[src/rtl/cpu_control_fsm.sv]
// Multicycle CPU control unit: fetch/decode/execute sequencing,
// datapath strobes, multi-cycle MUL hold and retired-instruction count.
module cpu_control_fsm #(
  parameter int unsigned MUL_CYCLES = 3
) (
  input  logic        Clock,
  input  logic        Reset,
  input  logic [3:0]  Opcode,
  input  logic        Zero,
  input  logic        MemReady,
  output logic        MemRead,
  output logic        MemWrite,
  output logic        IRWrite,
  output logic        PCWrite,
  output logic        RegWrite,
  output logic        MemToReg,
  output logic        ALUSrc,
  output logic [1:0]  ALUOp,
  output logic        Illegal,
  output logic        Halted,
  output logic [2:0]  State,
  output logic [15:0] InstrCount
);

  typedef enum logic [2:0] {
    FETCH   = 3'd0,
    DECODE  = 3'd1,
    EXEC    = 3'd2,
    MEMRD   = 3'd3,
    MEMWR   = 3'd4,
    WB      = 3'd5,
    MULWAIT = 3'd6,
    HALT    = 3'd7
  } state_t;

  localparam logic [3:0] OP_R    = 4'd0;
  localparam logic [3:0] OP_LS   = 4'd1;
  localparam logic [3:0] OP_SS   = 4'd2;
  localparam logic [3:0] OP_BEQ  = 4'd3;
  localparam logic [3:0] OP_BNE  = 4'd4;
  localparam logic [3:0] OP_MUL  = 4'd5;
  localparam logic [3:0] OP_HALT = 4'd15;

  localparam logic [3:0] MUL_LOAD = 4'(MUL_CYCLES - 1);
  localparam bit         MUL_WAIT = (MUL_CYCLES > 1);

  state_t      state;
  logic [3:0]  opc;
  logic [3:0]  cnt;
  logic [15:0] icount;

  logic legal;
  logic is_br;
  logic retire;

  assign legal  = (Opcode <= OP_MUL) || (Opcode == OP_HALT);
  assign is_br  = (opc == OP_BEQ) || (opc == OP_BNE);
  assign retire = (state == WB)
               || (state == MEMWR && MemReady)
               || (state == EXEC && is_br);

  always_ff @(posedge Clock or negedge Reset) begin
    if (!Reset) begin
      state  <= FETCH;
      opc    <= 4'd0;
      cnt    <= 4'd0;
      icount <= 16'd0;
    end else begin
      if (retire)
        icount <= icount + 16'd1;
      unique case (state)
        FETCH: begin
          if (MemReady)
            state <= DECODE;
        end
        DECODE: begin
          opc <= Opcode;
          unique case (1'b1)
            !legal:              state <= FETCH;
            (Opcode == OP_HALT): state <= HALT;
            default:             state <= EXEC;
          endcase
        end
        EXEC: begin
          case (opc)
            OP_R:  state <= WB;
            OP_LS: state <= MEMRD;
            OP_SS: state <= MEMWR;
            OP_MUL: begin
              cnt   <= MUL_LOAD;
              state <= MUL_WAIT ? MULWAIT : WB;
            end
            default: state <= FETCH;
          endcase
        end
        MULWAIT: begin
          cnt <= cnt - 4'd1;
          if (cnt <= 4'd1)
            state <= WB;
        end
        MEMRD: begin
          if (MemReady)
            state <= WB;
        end
        MEMWR: begin
          if (MemReady)
            state <= FETCH;
        end
        WB:   state <= FETCH;
        HALT: state <= HALT;
      endcase
    end
  end

  // Strobes decode from state/opc; FETCH handshake is gated by reset
  always_comb begin
    MemRead  = 1'b0;
    MemWrite = 1'b0;
    IRWrite  = 1'b0;
    PCWrite  = 1'b0;
    RegWrite = 1'b0;
    MemToReg = 1'b0;
    ALUSrc   = 1'b0;
    ALUOp    = 2'b00;
    Illegal  = 1'b0;
    Halted   = 1'b0;
    unique case (state)
      FETCH: begin
        MemRead = 1'b1;
        IRWrite = MemReady && Reset;
        PCWrite = MemReady && Reset;
      end
      DECODE: Illegal = !legal;
      EXEC: begin
        case (opc)
          OP_R: ALUOp = 2'b10;
          OP_LS, OP_SS: ALUSrc = 1'b1;
          OP_BEQ: begin
            ALUOp   = 2'b01;
            PCWrite = Zero;
          end
          OP_BNE: begin
            ALUOp   = 2'b01;
            PCWrite = !Zero;
          end
          OP_MUL: ALUOp = 2'b11;
          default: ;
        endcase
      end
      MEMRD: begin
        MemRead = 1'b1;
        ALUSrc  = 1'b1;
      end
      MEMWR: begin
        MemWrite = 1'b1;
        ALUSrc   = 1'b1;
      end
      WB: begin
        RegWrite = 1'b1;
        MemToReg = (opc == OP_LS);
      end
      MULWAIT: ALUOp = 2'b11;
      HALT:    Halted = 1'b1;
    endcase
  end

  assign State      = state;
  assign InstrCount = icount;

endmodule

[config.mk]
export PLATFORM = ihp-sg13g2
export DESIGN_NAME = cpu_control_fsm
export DESIGN_NICKNAME = d
export VERILOG_FILES = /design/src/rtl/cpu_control_fsm.sv
export SDC_FILE = /design/constraint.sdc
export NUM_CORES = 1
export LEC_CHECK = 0
export CORE_MARGIN = 30
export CORE_UTILIZATION = 30
export DETAILED_ROUTE_END_ITERATION = 7
export DONT_BUFFER_PORTS = 1
export GPL_TIMING_DRIVEN = 0
export HOLD_SLACK_MARGIN = 0.1
export PLACE_DENSITY_LB_ADDON = 0.2
export SLEW_MARGIN = 15
export SYNTH_ARGS = -nofsm -noshare
export SYNTH_HDL_FRONTEND = slang
export SYNTH_SLANG_ARGS = --single-unit
[constraint.sdc]
create_clock -name Clock -period 1.45 [get_ports Clock]
set_clock_uncertainty 0.05 [all_clocks]
set_input_delay 0.29 -clock Clock [delete_from_list [all_inputs] [get_ports Clock]]
set_output_delay 0.29 -clock Clock [all_outputs]
set_load 0.01 [all_outputs]
==> run metrics <==
wire length per cell=31.6 um; Final ANT Viol Nets=0; Gate power share=38.1%; TritonCTS clock tree=built; row count=25; crit path cell chain=buf_8, nor2b_2, and2_2, nand3_1, nor2_2; average instance area after synthesis=16.9 sq um; worst slack, placed=-296 ps; dpl cells=177; DRC violations left=0; reg-to-reg slack, setup=90 ps; critical path launch point type=register; Syn-to-layout area delta=12.7%; GRT Total Usage=3.37%; Slowest Stage Delay on Critical Path=220 ps; vias=1279; IO Pins=38; Setup violations, final=0; Synth cell types=31; Worst setup EP type=output pin; Die X=157 um; worst skew pair latency=190 ps; final worst path period share=95.5%; crit path buf inv count=1; Ys Warns=1; vias in the first global route=1252; ANT cells=0; Data required, critical path=1110 ps; # nets final=203; Worst Hold Class=in -> async; DP HPWL=4.72 mm; H-tree level count=2; PD cells=872 mW/mm^2; Tmin final=1380 ps; routed wire length=6.14 mm; Chip Height=157 um; setup total negative slack=0 ps; Starting Density=31.1%; Worst EP arrival=1040 ps; non-filler instance count after layout=194; Longest Clk Path Bufs=2; CTS Root Cell=buf_4; pins over their fanout limit=0; worst setup path class=reg -> out; GP Congestion=0.517; final core occ=35.0%; drt first-iter violations=38; number of CTS-inserted buffers=5; outcome=finished clean; DR pass1 iterations=4; slowest CP cell=dfrbpq_2; Seq/Total Area, Yosys=46.4%; Hold WS=148 ps; Net Sw Power=845 uW; #FFs+latches synth=27; clock network fraction of total power=10.2%; first-pass GRT wire length=9.14 mm; Port Buffers=0; Die ar.=0.0248 sq mm; critical path's top delay family=simple AND/OR/NAND/NOR gates; # Taps=0; clock-pin slew on the worst setup and hold paths=50 ps; Worst Slack Setup Final=65.5 ps; sw frac=30.2%; ys flop type=dfrbpq_1; slew margin rel.=89.5%; CTS sink count=27; max-cap violations=0; Mapped Nets=177; Mapped Area=0.00285 sq mm; sequential share of power=51.7%; internal power=1.96 mW; maximum vdd drop=0.00489 V; fmax=722 MHz; Syn Inst Count=169; core footprint=0.00916 sq mm; largest net degree at the start of global routing=29; initial antenna violation count=0; final hold vios=0; P_leak=387 nW; grt total ovfl=0; critical-path maximum fanout=6; share of cells above drive strength 1=18.0%; Max Slew Vio Count=0; Slew @ Worst Pin=263 ps; vias per cell=6.59; Hold-fix buffers, CTS=0
[worst paths after layout]
path	from	end	cells past startpoint
setup / recovery	State[2]	MemToReg	5
max in group asynchronous	Reset	cnt[2]	0
setup reg to reg	opc[2]	InstrCount[11]	8
min in group Clock	Opcode[3]	opc[3]	1
hold reg to reg	InstrCount[15]	InstrCount[15]	1
hold / removal	Reset	InstrCount[7]	0
[power groups by stage]
stage | Clock (mW) | Combinational [mW] | Sequential (mW)
after floorplan | 0 | 0.661 | 1.40
after global placement | 0 | 0.794 | 1.45
after detailed placement | 0 | 0.850 | 1.46
after CTS | 0.299 | 0.980 | 1.46
after global routing | 0.321 | 1.15 | 1.48
final | 0.286 | 1.07 | 1.45
[kinds of logic (layout without fill, tap and decap cells)]
logic type	after synthesis	after routing	synth area share, %
AO/OA/AOI/OAI	28	28	9.86
multiplexers	6	6	3.82
flip-flops	27	27	46.4
buffers and inverters	23	48	6.88
XOR/XNOR	18	18	9.17
AND/OR/NAND/NOR	67	67	23.9
[metrics by stage]
step                      cell area (sq um)  power (mW)
final                                  3210        2.80
after global routing                   3210        2.95
after CTS                              3140        2.73
after detailed placement               2910        2.31
after global placement                 2850        2.24
after floorplan                        2850        2.06
[flip-flops by register name, summed over array words and instances, names as in the netlist]
name / cells
opc: 4
State: 3
cnt: 4
InstrCount: 16
[synth_stat cells (all sizes together) (3+ instances only)]
cell	number	area share, %
nand2	5	1.4
a22oi	6	2.3
xnor2	11	5.6
nand3	4	1.3
and2	4	1.3
nor4	8	4.2
a21o	3	1.3
a21oi	9	3.1
buf	8	4.0
or2	4	1.3
mux2	6	3.8
nor3	13	4.4
inv	15	2.9
dfrbpq	27	46
nand2b	6	2.1
nor2b	3	0.95
nor2	10	2.5
o21ai	10	3.2
nand3b	3	1.3
xor2	7	3.6
[routing by layer]
| layer | wire length [um] | vias to the layer above | GRT usage, % |
|---|---|---|---|
| Metal1 | - | 657 | - |
| Metal4 | 118 | 0 | 0 |
| Metal3 | 2890 | 28 | 5.66 |
| Metal5 | 0 | - | 0 |
| Metal2 | 3140 | 594 | 8.06 |
[cell type report]
| class | count | area, sq um |
|---|---|---|
| multi-input combinational | 119 | 1390 |
| timing repair buffer | 20 | 227 |
| inverter | 15 | 81.6 |
| clock buffer | 5 | 72.6 |
| fill | 595 | 5950 |
| clock inverter | 1 | 5.44 |
| sequential | 27 | 1330 |
| buffer | 7 | 107 |
[placed cells by master, fill, tap and decap left out, types with 6 or more instances in the layout]
master / Yosys / final
xor2_1: 7 / 7
a21oi_1: 8 / 8
dfrbpq_1: 27 / 24
buf_4: 1 / 7
nor3_1: 12 / 8
xnor2_1: 11 / 11
inv_1: 15 / 16
o21ai_1: 10 / 10
a22oi_1: 6 / 6
mux2_1: 6 / 6
buf_1: 4 / 17
nor2_1: 10 / 8
[timing repair]
action | 4_1_cts | 5_1_grt
gates resized for setup | 20 | 13
endpoints found under the setup margin | 25 | 17
pin swaps | 5 | 9
setup buffers | 8 | 5
Power figures use the tool's default switching activity.
